==> config.mk <==
export PLATFORM = ihp-sg13g2
export DESIGN_NAME = spi_pixel_buffer
export DESIGN_NICKNAME = d
export VERILOG_FILES = /design/src/rtl/spi_pixel_pkg.sv /design/src/rtl/spi_pixel_buffer_spi_slave_byte.sv /design/src/rtl/spi_pixel_buffer.sv
export SDC_FILE = /design/constraint.sdc
export NUM_CORES = 1
export LEC_CHECK = 0
export BUFFER_PORTS_ARGS = -buffer_cell sg13g2_buf_2
export CORE_AREA = 18 18 236 239
export CTS_BUF_LIST = sg13g2_buf_8
export DETAILED_ROUTE_END_ITERATION = 8
export DIE_AREA = 0 0 254 257
export GPL_TIMING_DRIVEN = 1
export MAX_ROUTING_LAYER = Metal4
export PLACE_DENSITY = 0.7
export SYNTH_ARGS = -nofsm -noshare
export SYNTH_HDL_FRONTEND = slang
export SYNTH_SLANG_ARGS = --single-unit
==> constraint.sdc <==
create_clock -name clk_i -period 2.7 [get_ports clk_i]
set_input_delay 0.54 -clock clk_i [delete_from_list [all_inputs] [get_ports clk_i]]
set_output_delay 0.54 -clock clk_i [all_outputs]
set_load 0.1 [all_outputs]
==> src/rtl/spi_pixel_pkg.sv <==
// Shared opcodes, transaction states and pixel layout for the SPI pixel buffer.
package spi_pixel_pkg;

    localparam logic [7:0] CMD_WRITE = 8'h01;
    localparam logic [7:0] CMD_COUNT = 8'h02;
    localparam logic [7:0] CMD_SHOW  = 8'h03;

    typedef enum logic [2:0] {
        ST_IDLE,
        ST_CMD,
        ST_ADDR,
        ST_PIX_G,
        ST_PIX_R,
        ST_PIX_B,
        ST_COUNT,
        ST_DISCARD
    } state_t;

    // A stored pixel is {G,R,B}; these index the byte lanes of pixel_t.
    localparam int COL_G = 2;
    localparam int COL_R = 1;
    localparam int COL_B = 0;

    typedef logic [2:0][7:0] pixel_t;

endpackage

==> src/rtl/spi_pixel_buffer_spi_slave_byte.sv <==
// Mode-0 SPI slave byte engine: synchronises the pins into clk_i, assembles
// MOSI bytes and shifts the status byte out on MISO during the first byte.
module spi_slave_byte (
    input  logic       clk_i,
    input  logic       reset_i,
    input  logic       spi_sclk_i,
    input  logic       spi_cs_n_i,
    input  logic       spi_mosi_i,
    input  logic [7:0] status_i,
    output logic       spi_miso_o,
    output logic       byte_valid_o,
    output logic [7:0] byte_o,
    output logic       first_byte_o,
    output logic       cs_active_o
);

    logic [2:0] r_sclk_sync;
    logic [2:0] r_cs_sync;
    logic [1:0] r_mosi_sync;
    logic [2:0] r_bit_cnt;
    logic [7:0] r_shift_in;
    logic [7:0] r_shift_out;
    logic       r_miso;
    logic       r_byte_valid;
    logic [7:0] r_byte;
    logic       r_first_byte;
    logic       r_first;

    logic w_sclk_rise;
    logic w_sclk_fall;
    logic w_cs_fall;
    logic w_cs_active;

    // Bit 2 of each sync chain is only a history tap for edge detection.
    assign w_sclk_rise = r_sclk_sync[1] & ~r_sclk_sync[2];
    assign w_sclk_fall = ~r_sclk_sync[1] & r_sclk_sync[2];
    assign w_cs_fall   = ~r_cs_sync[1] & r_cs_sync[2];
    assign w_cs_active = ~r_cs_sync[1];

    // NOTE: sequential state is assigned only with <=, so every register
    // samples the pre-edge values and ordering inside the block is irrelevant.
    always_ff @(posedge clk_i) begin
        if (reset_i) begin
            r_sclk_sync  <= '0;
            r_cs_sync    <= '1;
            r_mosi_sync  <= '0;
            r_bit_cnt    <= '0;
            r_shift_in   <= '0;
            r_shift_out  <= '0;
            r_miso       <= 1'b0;
            r_byte_valid <= 1'b0;
            r_byte       <= '0;
            r_first_byte <= 1'b0;
            r_first      <= 1'b1;
        end else begin
            r_sclk_sync  <= {r_sclk_sync[1:0], spi_sclk_i};
            r_cs_sync    <= {r_cs_sync[1:0], spi_cs_n_i};
            r_mosi_sync  <= {r_mosi_sync[0], spi_mosi_i};
            r_byte_valid <= 1'b0;

            if (!w_cs_active) begin
                r_bit_cnt   <= '0;
                r_first     <= 1'b1;
                r_shift_out <= '0;
                r_miso      <= 1'b0;
            end else if (w_cs_fall) begin
                // Status bit 7 must be on the pin before the first rising edge.
                r_bit_cnt   <= '0;
                r_first     <= 1'b1;
                r_miso      <= status_i[7];
                r_shift_out <= {status_i[6:0], 1'b0};
            end else begin
                if (w_sclk_rise) begin
                    r_shift_in <= {r_shift_in[6:0], r_mosi_sync[1]};
                    r_bit_cnt  <= r_bit_cnt + 3'd1;
                    if (r_bit_cnt == 3'd7) begin
                        r_byte_valid <= 1'b1;
                        r_byte       <= {r_shift_in[6:0], r_mosi_sync[1]};
                        r_first_byte <= r_first;
                        r_first      <= 1'b0;
                    end
                end
                if (w_sclk_fall) begin
                    r_miso      <= r_shift_out[7];
                    r_shift_out <= {r_shift_out[6:0], 1'b0};
                end
            end
        end
    end

    assign spi_miso_o   = r_miso;
    assign byte_valid_o = r_byte_valid;
    assign byte_o       = r_byte;
    assign first_byte_o = r_first_byte;
    assign cs_active_o  = w_cs_active;

endmodule

==> src/rtl/spi_pixel_buffer.sv <==
// SPI-programmed GRB frame buffer feeding a WS2812/SK6812 serializer: command
// FSM, inferred dual-port frame RAM, LED count register and frame start logic.
module spi_pixel_buffer
    import spi_pixel_pkg::*;
#(
    parameter  int NUM_LEDS        = 8,
    parameter  int LED_COUNT_RESET = NUM_LEDS - 1,
    localparam int LED_AW          = $clog2(NUM_LEDS)
) (
    input  logic              clk_i,
    input  logic              reset_i,
    input  logic              spi_sclk_i,
    input  logic              spi_cs_n_i,
    input  logic              spi_mosi_i,
    output logic              spi_miso_o,
    output logic              start_o,
    input  logic              busy_i,
    input  logic [LED_AW-1:0] address_i,
    output logic [7:0]        red_o,
    output logic [7:0]        green_o,
    output logic [7:0]        blue_o,
    output logic [LED_AW-1:0] led_count_o
);

    localparam int COUNT_MAX = 2**LED_AW - 1;
    localparam int COUNT_RST = (LED_COUNT_RESET > COUNT_MAX) ? COUNT_MAX : LED_COUNT_RESET;

    logic              w_byte_valid;
    logic [7:0]        w_byte;
    logic              w_first_byte;
    logic              w_cs_active;
    logic [7:0]        w_status;
    logic              w_show_set;
    logic              w_ram_we;
    pixel_t            w_wdata;

    state_t            r_state;
    logic [7:0]        r_wr_idx;
    logic [7:0]        r_g;
    logic [7:0]        r_r;
    logic [LED_AW-1:0] r_led_count;
    logic              r_show_pending;
    logic              r_busy_sync;
    logic              r_start;
    pixel_t            r_rd;
    pixel_t            r_ram [NUM_LEDS];

    assign w_status = {6'b0, r_show_pending, r_busy_sync};

    spi_slave_byte u_spi (
        .clk_i        (clk_i),
        .reset_i      (reset_i),
        .spi_sclk_i   (spi_sclk_i),
        .spi_cs_n_i   (spi_cs_n_i),
        .spi_mosi_i   (spi_mosi_i),
        .status_i     (w_status),
        .spi_miso_o   (spi_miso_o),
        .byte_valid_o (w_byte_valid),
        .byte_o       (w_byte),
        .first_byte_o (w_first_byte),
        .cs_active_o  (w_cs_active)
    );

    assign w_show_set = w_byte_valid && w_cs_active && w_first_byte
                        && (r_state == ST_CMD) && (w_byte == CMD_SHOW);
    assign w_ram_we   = w_byte_valid && w_cs_active && (r_state == ST_PIX_B)
                        && (int'(r_wr_idx) < NUM_LEDS);

    always_comb begin
        w_wdata        = '0;
        w_wdata[COL_G] = r_g;
        w_wdata[COL_R] = r_r;
        w_wdata[COL_B] = w_byte;
    end

    // Leaving CS inactive returns to IDLE, which drops any partial pixel.
    always_ff @(posedge clk_i) begin
        if (reset_i) begin
            r_state     <= ST_IDLE;
            r_wr_idx    <= '0;
            r_g         <= '0;
            r_r         <= '0;
            r_led_count <= LED_AW'(COUNT_RST);
        end else if (!w_cs_active) begin
            r_state <= ST_IDLE;
        end else begin
            case (r_state)
                ST_IDLE: r_state <= ST_CMD;
                ST_CMD: if (w_byte_valid) begin
                    if (!w_first_byte)             r_state <= ST_DISCARD;
                    else if (w_byte == CMD_WRITE)  r_state <= ST_ADDR;
                    else if (w_byte == CMD_COUNT)  r_state <= ST_COUNT;
                    else                           r_state <= ST_DISCARD;
                end
                ST_ADDR: if (w_byte_valid) begin
                    r_wr_idx <= w_byte;
                    r_state  <= ST_PIX_G;
                end
                ST_PIX_G: if (w_byte_valid) begin
                    r_g     <= w_byte;
                    r_state <= ST_PIX_R;
                end
                ST_PIX_R: if (w_byte_valid) begin
                    r_r     <= w_byte;
                    r_state <= ST_PIX_B;
                end
                ST_PIX_B: if (w_byte_valid) begin
                    if (r_wr_idx != 8'hFF) r_wr_idx <= r_wr_idx + 8'd1;
                    r_state <= ST_PIX_G;
                end
                ST_COUNT: if (w_byte_valid) begin
                    if (w_byte != 8'd0) begin
                        r_led_count <= (int'(w_byte) > COUNT_MAX) ? LED_AW'(COUNT_MAX)
                                                                  : w_byte[LED_AW-1:0];
                    end
                    r_state <= ST_DISCARD;
                end
                ST_DISCARD: r_state <= ST_DISCARD;
                default:    r_state <= ST_IDLE;
            endcase
        end
    end

    // NOTE: the frame RAM has no reset so it maps onto block RAM; only the
    // read register below is cleared.
    always_ff @(posedge clk_i) begin
        if (w_ram_we) r_ram[r_wr_idx[LED_AW-1:0]] <= w_wdata;
    end

    always_ff @(posedge clk_i) begin
        if (reset_i)                          r_rd <= '0;
        else if (int'(address_i) < NUM_LEDS)  r_rd <= r_ram[address_i];
        else                                  r_rd <= '0;
    end

    // A SHOW landing in the same cycle as the launch re-arms show_pending.
    always_ff @(posedge clk_i) begin
        if (reset_i) begin
            r_start        <= 1'b0;
            r_show_pending <= 1'b0;
            r_busy_sync    <= 1'b0;
        end else begin
            r_busy_sync <= busy_i;
            if (r_show_pending && !busy_i) begin
                r_start        <= 1'b1;
                r_show_pending <= w_show_set;
            end else begin
                r_start <= 1'b0;
                if (w_show_set) r_show_pending <= 1'b1;
            end
        end
    end

    assign start_o     = r_start;
    assign red_o       = r_rd[COL_R];
    assign green_o     = r_rd[COL_G];
    assign blue_o      = r_rd[COL_B];
    assign led_count_o = r_led_count;

endmodule

==> ihp-sg13g2_excerpts/config.mk <==
# Some lines of ihp-sg13g2/config.mk
# A value set with ?= is a default, which the design's own settings replace.
export DONT_USE_CELLS += \
sg13g2_lgcp_1 \
sg13g2_sighold \
sg13g2_slgcp_1 \
sg13g2_dfrbp_2
export CORE_MARGIN ?= 17.5
export PLACE_DENSITY ?= 0.65
export MIN_ROUTING_LAYER    ?= Metal2
export MAX_ROUTING_LAYER    ?= Metal5
==> ihp-sg13g2_excerpts/tech.lef <==
# Some lines of ihp-sg13g2/lef/sg13g2_tech.lef
LAYER Metal2
  TYPE ROUTING ;
  DIRECTION VERTICAL ;
  PITCH 0.48 ;
  WIDTH 0.20 ;
END Metal2
LAYER Metal3
  TYPE ROUTING ;
  DIRECTION HORIZONTAL ;
  PITCH 0.42 ;
  WIDTH 0.20 ;
END Metal3
LAYER Metal4
  TYPE ROUTING ;
  DIRECTION VERTICAL ;
  PITCH 0.48 ;
  WIDTH 0.20 ;
END Metal4
LAYER Metal5
  TYPE ROUTING ;
  DIRECTION HORIZONTAL ;
  PITCH 0.42 ;
  WIDTH 0.20 ;
END Metal5
# Some lines of ihp-sg13g2/lef/sg13g2_stdcell.lef
SITE CoreSite
  CLASS CORE ;
  SIZE 0.48 BY 3.78 ;
END CoreSite
==> ihp-sg13g2_excerpts/setRC.tcl <==
# Some lines of ihp-sg13g2/setRC.tcl
# Resistance in kohm and capacitance in pF, per um of wire. Final timing uses extracted values instead.
set_layer_rc -layer Metal2 -resistance 2.53519E-03 -capacitance 1.69121E-04
set_layer_rc -layer Metal3 -resistance 1.54329E-03 -capacitance 1.82832E-04
set_layer_rc -layer Metal4 -resistance 6.31424E-04 -capacitance 1.66454E-04
set_layer_rc -layer Metal5 -resistance 6.84051E-04 -capacitance 8.57431E-05
set_wire_rc -signal -resistance 2.07259E-03 -capacitance 1.73072E-04
set_wire_rc -clock -resistance 2.48603E-03 -capacitance 1.44812E-04
==> ihp-sg13g2_excerpts/cells.lib <==
/* An excerpt, not the whole library; the values are those that the flow read. It holds, for a
   selection of cell families, the type with the most total area after synthesis (run 1). It also
   covers part of the worst setup path after synthesis (run 1). Delay tables are given for some arcs
   of that path, cut to the rows and columns near its slews and loads. Of an arc's conditions, only
   those that set its delay on the path are kept. Everything else is left out. */
/* ihp-sg13g2/lib/sg13g2_stdcell_typ_1p20V_25C.lib */
library (sg13g2_stdcell_typ_1p20V_25C) {
  delay_model : table_lookup;
  capacitive_load_unit (1,pf);
  leakage_power_unit : "1pW";
  time_unit : "1ns";
  voltage_unit : "1V";
  nom_temperature : 25;
  nom_voltage : 1.2;
  operating_conditions (sg13g2_stdcell_typ_1p20V_25C) {
    process : 1;
    temperature : 25;
    voltage : 1.2;
  }
  lu_table_template (TIMING_DELAY_7x7ds1) {
    variable_1 : input_net_transition;
    variable_2 : total_output_net_capacitance;
  }
  cell (sg13g2_a21oi_1) {
    area : 9.072;
    cell_leakage_power : 114.477;
    pin (Y) {
      direction : "output";
      function : "!((A1*A2)+B1)";
      timing () {
        related_pin : "A1";
        timing_sense : negative_unate;
        timing_type : combinational;
        cell_fall (TIMING_DELAY_7x7ds1) {
          index_1 ("0.0186, 0.0966");
          index_2 ("0.001, 0.0234");
          values ( \
            "0.0394872, 0.134277", \
            "0.0686326, 0.176287" \
          );
        }
      }
    }
    pin (A1) {
      direction : "input";
      capacitance : 0.00301392;
      rise_capacitance : 0.00298592;
      fall_capacitance : 0.00304192;
    }
    pin (A2) {
      direction : "input";
      capacitance : 0.00304949;
      rise_capacitance : 0.00309582;
      fall_capacitance : 0.00300316;
    }
    pin (B1) {
      direction : "input";
      capacitance : 0.00287829;
      rise_capacitance : 0.0029488;
      fall_capacitance : 0.00280779;
    }
  }
  cell (sg13g2_buf_1) {
    area : 7.2576;
    pin (X) {
      direction : "output";
      function : "A";
      timing () {
        related_pin : "A";
        timing_sense : positive_unate;
        timing_type : combinational;
        cell_rise (TIMING_DELAY_7x7ds1) {
          index_1 ("0.0186, 0.0966");
          index_2 ("0.001, 0.0234");
          values ( \
            "0.0497009, 0.115315", \
            "0.0829743, 0.149228" \
          );
        }
      }
    }
    pin (A) {
      direction : "input";
      capacitance : 0.00226339;
      rise_capacitance : 0.00229273;
      fall_capacitance : 0.00223405;
    }
  }
  cell (sg13g2_buf_2) {
    area : 9.072;
    pin (X) {
      direction : "output";
      function : "A";
      timing () {
        related_pin : "A";
        timing_sense : positive_unate;
        timing_type : combinational;
        cell_rise (TIMING_DELAY_7x7ds1) {
          index_1 ("0.0186, 0.0966, 0.174, 0.3294");
          index_2 ("0.078, 0.1296");
          values ( \
            "0.169967, 0.241918", \
            "0.20844, 0.280341", \
            "0.234213, 0.306203", \
            "0.272788, 0.344359" \
          );
        }
      }
    }
    pin (A) {
      direction : "input";
      capacitance : 0.00261926;
      rise_capacitance : 0.002663;
      fall_capacitance : 0.00257552;
    }
  }
  cell (sg13g2_dfrbpq_1) {
    area : 48.9888;
    cell_leakage_power : 510.516;
    pin (Q) {
      direction : "output";
      function : "IQ";
    }
    pin (CLK) {
      direction : "input";
      capacitance : 0.00276968;
      rise_capacitance : 0.00296935;
      fall_capacitance : 0.00253673;
    }
    pin (D) {
      direction : "input";
      capacitance : 0.00141962;
      rise_capacitance : 0.00140953;
      fall_capacitance : 0.00142972;
    }
    pin (RESET_B) {
      direction : "input";
      capacitance : 0.00508666;
      rise_capacitance : 0.00509659;
      fall_capacitance : 0.00507838;
    }
    ff (IQ,IQN) {
      clear : "RESET_B'";
      clocked_on : "CLK";
      next_state : "D";
    }
  }
  cell (sg13g2_mux2_1) {
    area : 18.144;
    cell_leakage_power : 246.339;
    pin (X) {
      direction : "output";
      function : "(!S*A0)+(S*A1)";
    }
    pin (A0) {
      direction : "input";
      capacitance : 0.00278055;
      rise_capacitance : 0.00282301;
      fall_capacitance : 0.00273808;
    }
    pin (A1) {
      direction : "input";
      capacitance : 0.00288461;
      rise_capacitance : 0.0029269;
      fall_capacitance : 0.00284232;
    }
    pin (S) {
      direction : "input";
      capacitance : 0.00505031;
      rise_capacitance : 0.00509659;
      fall_capacitance : 0.00500403;
    }
  }
  cell (sg13g2_mux4_1) {
    area : 38.1024;
    pin (X) {
      direction : "output";
      function : "(A0*(!S0*!S1))+(A1*(S0*!S1))+(A2*(!S0*S1))+(A3*(S0*S1))";
      timing () {
        related_pin : "S0";
        timing_sense : negative_unate;
        timing_type : combinational;
        when : "(A2 * !A3 * S1)";
        cell_fall (TIMING_DELAY_7x7ds1) {
          index_1 ("0.0966, 0.174, 0.3294");
          index_2 ("0.001, 0.0234");
          values ( \
            "0.234428, 0.315231", \
            "0.259685, 0.3404", \
            "0.296848, 0.377372" \
          );
        }
      }
    }
    pin (A0) {
      direction : "input";
      capacitance : 0.0027824;
      rise_capacitance : 0.00282588;
      fall_capacitance : 0.00273892;
    }
    pin (A1) {
      direction : "input";
      capacitance : 0.00275974;
      rise_capacitance : 0.00280055;
      fall_capacitance : 0.00271894;
    }
    pin (A2) {
      direction : "input";
      capacitance : 0.00278105;
      rise_capacitance : 0.0028228;
      fall_capacitance : 0.0027393;
    }
    pin (A3) {
      direction : "input";
      capacitance : 0.00284281;
      rise_capacitance : 0.00288339;
      fall_capacitance : 0.00280222;
    }
    pin (S0) {
      direction : "input";
      capacitance : 0.00824878;
      rise_capacitance : 0.00983066;
      fall_capacitance : 0.0066669;
    }
    pin (S1) {
      direction : "input";
      capacitance : 0.00501805;
      rise_capacitance : 0.0050733;
      fall_capacitance : 0.0049628;
    }
  }
  cell (sg13g2_nand2_1) {
    area : 7.2576;
    cell_leakage_power : 81.2456;
    pin (Y) {
      direction : "output";
      function : "!(A*B)";
      timing () {
        related_pin : "B";
        timing_sense : negative_unate;
        timing_type : combinational;
        cell_rise (TIMING_DELAY_7x7ds1) {
          index_1 ("0.0186, 0.0966");
          index_2 ("0.001, 0.0234");
          values ( \
            "0.0264791, 0.090237", \
            "0.0522366, 0.133473" \
          );
        }
      }
    }
    pin (A) {
      direction : "input";
      capacitance : 0.00288593;
      rise_capacitance : 0.00292764;
      fall_capacitance : 0.00284422;
    }
    pin (B) {
      direction : "input";
      capacitance : 0.00297812;
      rise_capacitance : 0.00309603;
      fall_capacitance : 0.0028602;
    }
  }
}
# Word-level counts from Yosys, hierarchy flattened
# Memory sizes are Yosys's and may differ from the RTL's. A register that Yosys moved wholly into a read port is not among the register bits.
# Cells that the tools add are included.
[op_classes]
addsub = 2
n_lt_le_gt_ge = 2
eq_ne = 20
muxes = 22
bitwise_logic = 8
n_reduce_logical = 25
[op_table]
columns = ["cell", "count"]
rows = [
  ["$mux W3", 10],
  ["$mux W8", 3],
  ["$pmux W3 S7", 1],
  ["$eq A8 B2 Y1 const B", 2],
  ["$ne A2 B1 Y1 const B", 8],
  ["$pmux W8 S2", 1],
  ["$eq A3 B3 Y1 const B", 5],
  ["$reduce_and A5 Y1", 2],
  ["$reduce_and A3 Y1", 3],
  ["$add A8 B1 Y8 const B", 1],
  ["$eq A8 B1 Y1 const B", 1],
  ["$gt A8 B3 Y1 const B", 1],
  ["$lt A8 B4 Y1 const B", 1],
  ["$ne A8 B8 Y1 const B", 1],
  ["$reduce_and A4 Y1", 2],
  ["$reduce_bool A8 Y1", 1],
  ["$logic_and A1 B1 Y1", 7],
  ["$mux W1", 7],
  ["$eq A3 B2 Y1 const B", 2],
  ["$reduce_bool A2 Y1", 3],
  ["$not A1 Y1", 5],
  ["$reduce_or A2 Y1", 2],
  ["$reduce_or A4 Y1", 1],
  ["$add A3 B1 Y3 const B", 1],
  ["other kinds (6)", 8],
]
[totals]
ff_bits = 70
mem_bits_rw = 192
in_bits = 9
word_cells = 100
memories = 1
[memory_table]
columns = ["memory", "words", "word_bits", "rd", "rd_clocked_by_memory_dff", "write_ports", "line", "source"]
rows = [
  ["r_ram", 8, 24, 1, 1, 1, "spi_pixel_buffer.sv:46", "pixel_t r_ram [NUM_LEDS];"],
]

# Depth between registers and ports, before layout
# Gate-level depths: netlist (run 1).
[logic_depth]
depth_word = 7
depth_mapped = 8
ltp_nobuf = 5

# By module
# Synthesis (run 1) repeated with hierarchy kept, for this count alone.
[hier_totals]
hier_cells = 1005
area_unflattened_um2 = 24066.1
[modules_own_cells]
columns = ["module", "instances", "cells_per_inst", "area_per_inst_um2", "seq_area_each_um2"]
rows = [
  ["spi_pixel_buffer", 1, 847, 21014.2, 12198.2],
  ["spi_slave_byte", 1, 158, 3051.8, 1812.6],
]

# Worst setup path after synthesis (run 1)
# No wires, ideal clock.
[synth_path]
kind = "input to register"
start = "input port address_i[2]"
end = "register r_rd (netlist bit green_o[6]), read port of r_ram"
setup_ns = 0.126
arrival_ns = 1.416
required_time_ns = 2.574
setup_slack_ns = 1.158
path_stages = 6
path_cell_list = "buf_1 buf_2 buf_2 mux4_1 nand2_1 a21oi_1"
[synth_lines]
columns = ["item", "line", "source"]
rows = [
  ["start, declared", "spi_pixel_buffer.sv:18", "input logic [LED_AW-1:0] address_i,"],
  ["end, declared", "spi_pixel_buffer.sv:45", "pixel_t r_rd;"],
]

# Worst setup path in the final report (run 1)
[layout_path]
start = "register u_spi.r_cs_sync[1]"
end = "memory r_ram[6][15] (netlist name)"
[layout_via]
elab_chain_cells = 6
[layout_lines]
columns = ["item", "line", "source"]
rows = [
  ["start, declared", "spi_pixel_buffer_spi_slave_byte.sv:18", "logic [2:0] r_cs_sync;"],
  ["start signal, assigned", "spi_pixel_buffer_spi_slave_byte.sv:57", "r_cs_sync <= {r_cs_sync[1:0], spi_cs_n_i};"],
  ["$not A1 Y1 (no line)", "n/a", ""],
  ["$logic_and A1 B1 Y1 (2 in a row)", "spi_pixel_buffer.sv:66", "assign w_ram_we = w_byte_valid && w_cs_active && (r_state == ST_PIX_B)"],
  ["$logic_and A1 B1 Y1", "spi_pixel_buffer.sv:67", "&& (int'(r_wr_idx) < NUM_LEDS);"],
  ["$mux W1", "spi_pixel_buffer.sv:127", "if (w_ram_we) r_ram[r_wr_idx[LED_AW-1:0]] <= w_wdata;"],
  ["$mux W1 (not written as such)", "spi_pixel_buffer.sv:127", ""],
  ["end, declared", "spi_pixel_buffer.sv:46", ""],
]
# Every way passes these cells.

# The excerpt's cells in the synthesized netlist (run 1)
[synth_cell_usage]
columns = ["cell", "count", "area_um2"]
rows = [
  ["dfrbpq_1", 286, 14010.8],
  ["mux2_1", 177, 3211.5],
  ["mux4_1", 48, 1828.9],
  ["nand2_1", 111, 805.6],
  ["a21oi_1", 72, 653.2],
  ["buf_1", 67, 486.3],
  ["buf_2", 10, 90.7],
  ["types not in the excerpt (29)", 216, 2407.7],
  ["total", 987, 23494.6],
]

# Slew, load and delay along the worst setup path after synthesis (run 1)
# No wires, ideal clock.
[synth_path_start]
kind = "input to register"
input_arrival_ns = 0.5400
[synth_path_arcs]
columns = ["cell", "pins", "edges", "in_slew_ns", "fanout", "load_pF", "arc_delay_ns"]
rows = [
  ["buf_1", "A -> X", "rise -> rise", 0.0000, 3, 0.0072, 0.0600],
  ["buf_2", "A -> X", "rise -> rise", 0.0390, 10, 0.0840, 0.1884],
  ["buf_2", "A -> X", "rise -> rise", 0.1792, 10, 0.0983, 0.2638],
  ["mux4_1", "S0 -> X", "rise -> fall", 0.2087, 1, 0.0029, 0.2747],
  ["nand2_1", "B -> Y", "fall -> rise", 0.0408, 1, 0.0030, 0.0399],
  ["a21oi_1", "A1 -> Y", "rise -> fall", 0.0386, 1, 0.0014, 0.0488],
]
[synth_capture]
arrival_ns = 1.4156
required_time_ns = 2.5739
setup_slack_ns = 1.1583

==> results.json, run 1 <==
{
  "postCtsHoldBufs": 0,
  "critPathKind": "register to register",
  "antenna_cells": 0,
  "fin_setup_tns_ns": 0,
  "max_slew.worst_pin.slew_ns": 0.4813,
  "crit_chain": "nand3b_1, nor4_2, nand4_1, buf_1, buf_1, mux2_1",
  "cts_buffer_depth": 3,
  "area_delta_synth_final_pct": 13.51,
  "layout-drive-gt1-share_pct": 7.506,
  "ios": 38,
  "cts.sinks": 286,
  "rr_startpoint": "u_spi.r_cs_sync[1]$_SDFF_PP1_",
  "fmax_mhz": 504.6,
  "grt_use_metal4_pct": 0,
  "r2r_slack_ns": 0.72,
  "nNetsFinal": 1365,
  "rows": 58,
  "cts_setup_buffers": 0,
  "fin_util_pct": 55.95,
  "rsz0062_at_grt": "false",
  "grt_pass1_wl_um": 57230,
  "tap_cells": 0,
  "dr_wl_metal4_um": 327,
  "grt_max_degree": 9,
  "synth_area_leader_cell": "dfrbpq_1",
  "critPathArrivalTime_ns": 2.15,
  "setup_viol": 0,
  "synth.avg_cell_area_um2": 23.80,
  "finalCriticalPeriod_ns": 1.982,
  "viasPerCell": 5.634,
  "status": "complete, no violations",
  "core_region_area_um2": 47670,
  "die_y_um": 257,
  "crit_fanout": 8,
  "clk_latency_ns": 0.29,
  "root_buffer": "buf_8",
  "peakVddDrop_v": 0.005304,
  "placedCellCount": 1309,
  "clk_pin_slew_ns": 0.03,
  "grt_pass1_vias": 8418,
  "use_metal2_pct": 18.49,
  "fin_cells": 1359,
  "track_usage_pct": 10.25,
  "drc": 0,
  "gp_congestion": 0.5671,
  "synth_cell_types": 36,
  "antenna_found_initial": 0,
  "setup.worst_path.end": "r_ram[6][15]$_DFFE_PP_",
  "finalHoldViolCount": 0,
  "htree_levels": 3,
  "grt_overflow_total": 0,
  "antenna_left": 0,
  "worstSetupStartpointType": "register",
  "cts_made_buffers": 45,
  "avgRoutedWirePerCell_um": 26.44,
  "synth_seq_cells": 286,
  "synthCells": 987,
  "powerDensity_nw_per_um2": 311.3,
  "max_stage_delay_ns": 0.39,
  "finalClockSkew_ns": 0.006265,
  "wirelength_um": 35930,
  "reg2reg_depth": 6,
  "drv_fanout": 0,
  "crit_required_ns": 2.87,
  "crit_path_frequent_cell": "buf_1",
  "dr.pass1.iters": 4,
  "fin_crit_sh_pct": 73.40,
  "endpoint_kind": "register",
  "r2r-end": "r_ram[6][15]$_DFFE_PP_",
  "p_total_mw": 8.303,
  "dieArea_um2": 65280,
  "critical_path.startpoint": "u_spi.r_cs_sync[1]$_SDFF_PP1_",
  "slowest_stage": "nand4_1",
  "ctsResizeCount": 0,
  "slew_headroom_pct": 80.81,
  "port_buffers": 37,
  "top_usage_layer": "Metal2",
  "hpwlAfterDp_um": 26240,
  "ys_seq_area_share_pct": 59.63,
  "yosysWarnings": 1,
  "drv_slew": 0,
  "drt_iter0_markers": 326,
  "metal2Wirelength_um": 19760,
  "netlist_area_um2": 23490,
  "initial_core_util_pct": 49.28,
  "drv_cap": 0,
  "wl_metal3_um": 15850,
  "routed-via-count": 7657,
  "hold_class": "register to register",
  "cts_tree": "done",
  "leakagePower_nw": 1445,
  "grt_util_metal3_pct": 11.79,
  "yosys-top-cells-area": "dfrbpq_1 (60%), mux2_1 (14%), mux4_1 (7.8%)",
  "yosysTopAreaCellShare_pct": 59.63,
  "dieWidth_um": 254
}
synth_stat cells (all sizes together):
cell / number
dfrbpq: 286
mux2: 177
nand2: 111
buf: 99
a21oi: 72
mux4: 48
nand2b: 42
o21ai: 37
nor2: 25
inv: 14
nor3: 12
nor2b: 10
nor4: 9
nand3: 8
a221oi: 5
or2: 5
and3: 4
nand3b: 4
nand4: 4
and2: 3
a21o: 2
or4: 2
xnor2: 2
xor2: 2
a22oi: 1
and4: 1
or3: 1
tiehi: 1
worst min-delay path by stage:
stage / start / end / cells after the start
2_1_floorplan: u_spi.r_mosi_sync[0]$_SDFF_PP0_ / u_spi.r_mosi_sync[1]$_SDFF_PP0_ / 1
3_3_place_gp: u_spi.r_sclk_sync[0]$_SDFF_PP0_ / u_spi.r_sclk_sync[1]$_SDFF_PP0_ / 1
3_5_place_dp: u_spi.r_sclk_sync[0]$_SDFF_PP0_ / u_spi.r_sclk_sync[1]$_SDFF_PP0_ / 1
4_1_cts: u_spi.r_mosi_sync[0]$_SDFF_PP0_ / u_spi.r_mosi_sync[1]$_SDFF_PP0_ / 1
5_1_grt: u_spi.r_mosi_sync[0]$_SDFF_PP0_ / u_spi.r_mosi_sync[1]$_SDFF_PP0_ / 1
6_report: u_spi.r_mosi_sync[0]$_SDFF_PP0_ / u_spi.r_mosi_sync[1]$_SDFF_PP0_ / 1
worst max-delay path: cells and delay by family, from the launching register on:
| kind | cells | cell delay (ns) |
|---|---|---|
| buffers and inverters | 2 | 0.54 |
| flip-flops | 1 | 0.24 |
| multiplexers | 1 | 0.18 |
| AND/OR/NAND/NOR | 3 | 0.89 |
cell type report:
class	count	area [µm²]
inverters	14	76.20
clock buffers	49	1156
multi-input cells	587	8274
clock inverters	1	7.258
flip-flops and latches	286	14010
fillers	2474	21000
tie cells	286	2076
repair buffers	136	1071
placed cells by master, fill, tap and decap left out, types with 3 or more instances in the layout:
cell,instances
nor2b_1,9
nor2_1,25
dfrbpq_1,286
buf_8,49
and3_1,4
tiehi,286
nand3b_1,4
nand4_1,4
a221oi_1,5
or2_1,5
mux4_1,48
o21ai_1,37
nand3_1,8
nor4_1,7
and2_1,3
nor3_2,4
mux2_1,177
inv_1,14
nor3_1,8
nand2_1,111
buf_2,42
nand2b_1,40
a21oi_1,72
buf_1,93
per-layer routing:
metal | share of wire (%) | vias up
Metal4 | 0.91 | 0
Metal5 | 0 | -
Metal3 | 44 | 54
Metal2 | 55 | 3416
Metal1 | - | 4187
where the power goes:
part / switching [mW] / total [mW] / internal [mW]
logic: 0.0984 / 0.190 / 0.0920
registers: 0.00258 / 5.72 / 5.72
clock network: 1.05 / 2.39 / 1.34
cell families (layout without fill, tap and decap cells):
| kind of cell | Yosys count | in the layout | share of synthesized area (%) |
|---|---|---|---|
| xor+xnor | 4 | 4 | 0.2471 |
| simple gates | 241 | 241 | 8.842 |
| buf+inv | 113 | 200 | 5.120 |
| compound gates | 117 | 117 | 4.672 |
| flops | 286 | 286 | 59.63 |
| mux | 225 | 225 | 21.45 |
| other cells | 1 | 286 | 0.03089 |
metrics by stage:
step	hold slack [ns]	worst slack, ns	instance area [µm²]
6_report	0.2607	0.7183	26670
5_1_grt	0.2705	0.5288	26670
4_1_cts	0.2635	0.6602	26670
3_5_place_dp	0.2539	0.6856	25510
3_3_place_gp	0.2478	0.7751	25510
2_1_floorplan	0.2464	1.158	25560
registers in the layout, summed over array words and instances (netlist names), 7 cells and up:
register / flops
r_g: 8
red_o: 8
u_spi.r_shift_in: 7
r_ram: 192
u_spi.byte_o: 8
r_r: 8
r_wr_idx: 8
u_spi.r_shift_out: 7
blue_o: 8
green_o: 8
Note: power is estimated with default switching activity, not from simulation.
==> run 2, diff against run 1 <==
--- a/config.mk
+++ b/config.mk
@@ -12,7 +12,7 @@
 export DIE_AREA = 0 0 254 257
 export GPL_TIMING_DRIVEN = 1
 export MAX_ROUTING_LAYER = Metal4
-export PLACE_DENSITY = 0.7
+export PLACE_DENSITY = 0.73
 export SYNTH_ARGS = -nofsm -noshare
 export SYNTH_HDL_FRONTEND = slang
 export SYNTH_SLANG_ARGS = --single-unit
==> constraint.sdc (replaced) <==
create_clock -name clk_i -period 1.7 [get_ports clk_i]
set_input_delay 0.34 -clock clk_i [delete_from_list [all_inputs] [get_ports clk_i]]
set_output_delay 0.34 -clock clk_i [all_outputs]
set_load 0.1 [all_outputs]
==> run 2 against run 1 <==
  * Cell count increased by 1.3%
  * Clock skew about the same
  * Maximum frequency is 24% higher
  * Register-to-register slack lost 0.61 ns
  * Critical path type unchanged
==> results.json, run 2 (synthesis results as in run 1) <==
{
  "status": "complete, no violations",
  "cts_made_buffers": 45,
  "drv_cap": 0,
  "track_usage_pct": 10.38,
  "area_delta_synth_final_pct": 14.68,
  "drt_iter0_markers": 376,
  "slew_headroom_pct": 86.75,
  "avgRoutedWirePerCell_um": 26.35,
  "core_region_area_um2": 47670,
  "drv_slew": 0,
  "gp_congestion": 0.5746,
  "fillers": 2392,
  "worstSetupStartpointType": "register",
  "peakVddDrop_v": 0.02443,
  "cts.sinks": 286,
  "htree_levels": 3,
  "largest_reg_flops": 192,
  "cts_tree": "done",
  "endpoint_kind": "register",
  "grt_pass1_wl_um": 57900,
  "hold_class": "input pin to register",
  "layout_common_cells": "dfrbpq_1 (286), tiehi (286), mux2_1 (177)",
  "wirelength_um": 36290,
  "cts_setup_buffers": 0,
  "crit_fanout": 8,
  "dr.pass1.iters": 4,
  "setup_viol": 0,
  "fmax_mhz": 627.5,
  "max_slew.worst_pin.slew_ns": 0.3322,
  "port_buffers": 37,
  "antenna_cells": 0,
  "clk_latency_ns": 0.29,
  "grt_pass1_vias": 8532,
  "grt_max_degree": 9,
  "rsz0062_at_grt": "false",
  "drc": 0,
  "viasPerCell": 5.675,
  "antenna_found_initial": 0,
  "critPathKind": "register to register",
  "dieArea_um2": 65280,
  "root_buffer": "buf_8",
  "antenna_left": 0,
  "powerDensity_nw_per_um2": 489.8,
  "register_area_um2": 14010,
  "initial_core_util_pct": 49.28,
  "cts_buffer_depth": 3,
  "tap_cells": 0,
  "grt_overflow_total": 0,
  "nNetsFinal": 1382,
  "dieWidth_um": 254,
  "ctsResizeCount": 0,
  "multi_input_area_um2": 8274,
  "fin_crit_sh_pct": 93.74,
  "routed-via-count": 7814,
  "die_y_um": 257,
  "finalClockSkew_ns": 0.006723,
  "hpwlAfterDp_um": 26480,
  "drv_fanout": 0,
  "finalHoldViolCount": 0,
  "critPathArrivalTime_ns": 1.76,
  "rows": 58,
  "leakagePower_nw": 1448,
  "layout-drive-gt1-share_pct": 9.296,
  "p_total_mw": 13.20,
  "clk_pin_slew_ns": 0.03,
  "finalCriticalPeriod_ns": 1.594,
  "fin_setup_tns_ns": 0,
  "ios": 38,
  "postCtsHoldBufs": 0,
  "crit_required_ns": 1.87
}
==> run 2: cell count changes in the layout (fill, tap and decap cells not counted) <==
cell   delta
inv_2     -1
buf_1    -10
inv_1     +2
buf_8     +3
buf_2    +14
buf_4    +10
==> run 2: worst max-delay path, stage by stage, from the launching register on <==
cell and delay (ns):
dfrbpq_1 0.21, or4_1 0.25, nor4_2 0.22, buf_1 0.13, nand4_1 0.13, buf_4 0.14, buf_1 0.21, mux2_1 0.19
==> run 2: final timing paths <==
path | start | endpoint | slack (ns) | cells after the start
setup / recovery | r_wr_idx[3]$_SDFFE_PP0P_ | r_ram[6][17]$_DFFE_PP_ | 0.11 | 7
hold / removal | busy_i | start_o$_SDFF_PP0_ | 0.18 | 2
setup reg to reg | r_wr_idx[3]$_SDFFE_PP0P_ | r_ram[6][17]$_DFFE_PP_ | 0.11 | 7
hold reg to reg | u_spi.r_mosi_sync[0]$_SDFF_PP0_ | u_spi.r_mosi_sync[1]$_SDFF_PP0_ | 0.26 | 1
==> run 2: per-stage QoR <==
stage / util (%) / cells / area (µm²) / setup slack, ns / hold WS (ns)
finish: 56.52 / 1377 / 26940 / 0.1064 / 0.1785
global route: 56.52 / 1377 / 26940 / 0.01542 / 0.1414
floorplan: - / 1272 / 25560 / 0.3583 / 0.2464
CTS: 56.44 / 1373 / 26910 / 0.02003 / 0.1587
detailed placement: 54.00 / 1322 / 25740 / 0.02558 / 0.2514
global placement: 54.00 / 1322 / 25740 / 0.09490 / 0.2491
==> run 2: layout make-up <==
cell class,instances,area share (%)
Clock buffer,49,4.290
Clock inverter,2,0.04040
Inverter,14,0.2828
Multi-Input combinational cell,587,30.71
Sequential cell,286,52.00
Tie cell,286,7.704
Timing Repair Buffer,153,4.976
==> run 2: power breakdown <==
part / switching, mW / internal [mW] / total, mW
registers: 0.00375 / 9.09 / 9.09
logic: 0.161 / 0.151 / 0.312
clock network: 1.66 / 2.13 / 3.79
==> run 2: metal layers <==
| metal | wire (µm) | track usage [%] |
|---|---|---|
| Metal4 | 334 | 0 |
| Metal2 | 19800 | 18.64 |
| Metal3 | 16150 | 12.02 |
| Metal5 | 0 | - |
==> run 3, diff against run 2 <==
--- a/config.mk
+++ b/config.mk
@@ -6,13 +6,14 @@
 export NUM_CORES = 1
 export LEC_CHECK = 0
 export BUFFER_PORTS_ARGS = -buffer_cell sg13g2_buf_2
-export CORE_AREA = 18 18 236 239
+export CORE_AREA = 18 18 173 329
 export CTS_BUF_LIST = sg13g2_buf_8
 export DETAILED_ROUTE_END_ITERATION = 8
-export DIE_AREA = 0 0 254 257
+export DIE_AREA = 0 0 191 347
 export GPL_TIMING_DRIVEN = 1
 export MAX_ROUTING_LAYER = Metal4
-export PLACE_DENSITY = 0.73
+export PLACE_DENSITY = 0.72
+export SETUP_SLACK_MARGIN = 0.3
 export SYNTH_ARGS = -nofsm -noshare
 export SYNTH_HDL_FRONTEND = slang
 export SYNTH_SLANG_ARGS = --single-unit
==> run 3 against run 2 <==
  * Hold slack gained 0.011 ns
  * Critical endpoint is now r_ram[5][6]$_DFFE_PP_
  * Power shrank 0.34%
  * Maximum frequency grew 13%
  * Final area grew 3.2%
  * Highest routed layer unchanged
  * Wire length grew 3.2%
  * Non-clock buffer count grew 30
  * First-iteration DRC count grew 5.6%
  * Largest power group unchanged
  * Sequential power is essentially flat
  * Core utilization grew 1.5 points
==> results.json, run 3 (synthesis results as in run 1) <==
{
  "worstSetupStartpointType": "register",
  "slew_headroom_pct": 87.44,
  "crit_fanout": 8,
  "leakagePower_nw": 1433,
  "antenna_left": 0,
  "fin_crit_sh_pct": 83.05,
  "drv_cap": 0,
  "r2r_slack_ns": 0.29,
  "final_cell_area_um2": 27790,
  "cts_buffer_depth": 3,
  "metal2Wirelength_um": 21790,
  "tap_cells": 0,
  "cp.buffers_inverters": 3,
  "postCtsHoldBufs": 0,
  "max_slew.worst_pin.slew_ns": 0.3150,
  "dr.pass1.iters": 5,
  "finalHoldViolCount": 0,
  "crit_chain": "or4_1, nor4_2, nand2b_2, buf_4, nor3_2, buf_2, buf_8, mux2_1",
  "initial_core_util_pct": 49.04,
  "grt_pass1_vias": 8497,
  "port_buffers": 37,
  "routed-via-count": 7990,
  "wl_metal3_um": 14870,
  "max_stage_delay_ns": 0.23,
  "avgRoutedWirePerCell_um": 26.64,
  "drt_iter0_markers": 397,
  "clk_pin_slew_ns": 0.03,
  "critPathKind": "register to register",
  "largest_reg_flops": 192,
  "dieArea_um2": 66280,
  "powerDensity_nw_per_um2": 473.2,
  "htree_levels": 3,
  "cts.sinks": 286,
  "rows": 82,
  "dr_wl_metal4_um": 793,
  "core_region_area_um2": 47910,
  "wirelength_um": 37460,
  "fin_util_pct": 58.01,
  "fmax_mhz": 708.3,
  "root_buffer": "buf_8",
  "grt_util_metal3_pct": 10.85,
  "grt_pass1_wl_um": 58830,
  "layout_commonest_cell": "tiehi",
  "area_delta_synth_final_pct": 18.29,
  "critPathArrivalTime_ns": 1.58,
  "cts_tree": "done",
  "crit_family": "simple AND/OR/NAND/NOR gates",
  "use_metal2_pct": 20.30,
  "antenna_cells": 0,
  "layout_common_cells": "tiehi (286), dfrbpq_1 (278), mux2_1 (177)",
  "dieWidth_um": 191,
  "finalCriticalPeriod_ns": 1.412,
  "fin_setup_tns_ns": 0,
  "crit_required_ns": 1.86,
  "grt_overflow_total": 0,
  "drv_fanout": 0,
  "grt_max_degree": 9,
  "ios": 38,
  "status": "complete, no violations",
  "viasPerCell": 5.683,
  "grt_use_metal4_pct": 0.06583,
  "fillers": 2355,
  "hpwlAfterDp_um": 27430,
  "clk_latency_ns": 0.29,
  "cts_made_buffers": 45,
  "gp_congestion": 0.5836,
  "hold_class": "input pin to register",
  "peakVddDrop_v": 0.005804,
  "antenna_found_initial": 0,
  "finalClockSkew_ns": 0.008570,
  "rsz0062_at_grt": "true",
  "top_usage_layer": "Metal2",
  "placed_cell_area_um2": 25840,
  "nNetsFinal": 1412,
  "drc": 0,
  "drv_slew": 0,
  "setup_viol": 0,
  "track_usage_pct": 10.44,
  "slowest_stage": "or4_1",
  "endpoint_kind": "register",
  "layout-drive-gt1-share_pct": 11.95,
  "die_y_um": 347
}
-- run 3: stage by stage --
stage	cells	hold WS (ns)	power, mW	worst slack (ns)
floorplan	1272	0.2464	9.438	0.3583
global placement	1323	0.2470	9.488	0.1903
detailed placement	1323	0.2512	9.491	0.1271
CTS	1388	0.1669	13.19	0.2561
global route	1406	0.1530	13.48	0.2576
finish	1406	0.1893	13.15	0.2881
-- run 3: repair_timing --
item / in CTS / in global routing
pin swaps: 4 / 4
endpoints found under the setup margin: 116 / 167
resized for setup: 42 / 19
cloned: 0 / 0
setup buffers: 15 / 18
-- run 3: final cells by class --
type	count	area (µm²)	area share (%)
Sequential cell	286	14030	50.46
Multi-Input combinational cell	587	8277	29.78
Inverter	14	76.20	0.2742
Timing Repair Buffer	183	2175	7.827
Clock inverter	1	7.258	0.02611
Clock buffer	49	1156	4.158
Tie cell	286	2076	7.468
-- run 3: worst paths after layout --
kind                              startpoint                               to  depth (start not counted)
max                 r_wr_idx[6]$_SDFFE_PP0P_            r_ram[5][6]$_DFFE_PP_                          8
min                                   busy_i               start_o$_SDFF_PP0_                          2
max reg2reg         r_wr_idx[6]$_SDFFE_PP0P_            r_ram[5][6]$_DFFE_PP_                          8
min reg2reg  u_spi.r_sclk_sync[0]$_SDFF_PP0_  u_spi.r_sclk_sync[1]$_SDFF_PP0_                          1
-- run 3: power by group --
part           total (mW)  internal [mW]  switching [mW]
clock                3.74           2.12            1.61
sequential           9.09           9.09         0.00343
combinational       0.320          0.155           0.165
-- run 3: metal layers --
metal	part of all wire, %	vias to the layer above
Metal1	-	4287
Metal2	58	3547
Metal3	40	156
Metal4	2.1	0
Metal5	0	-
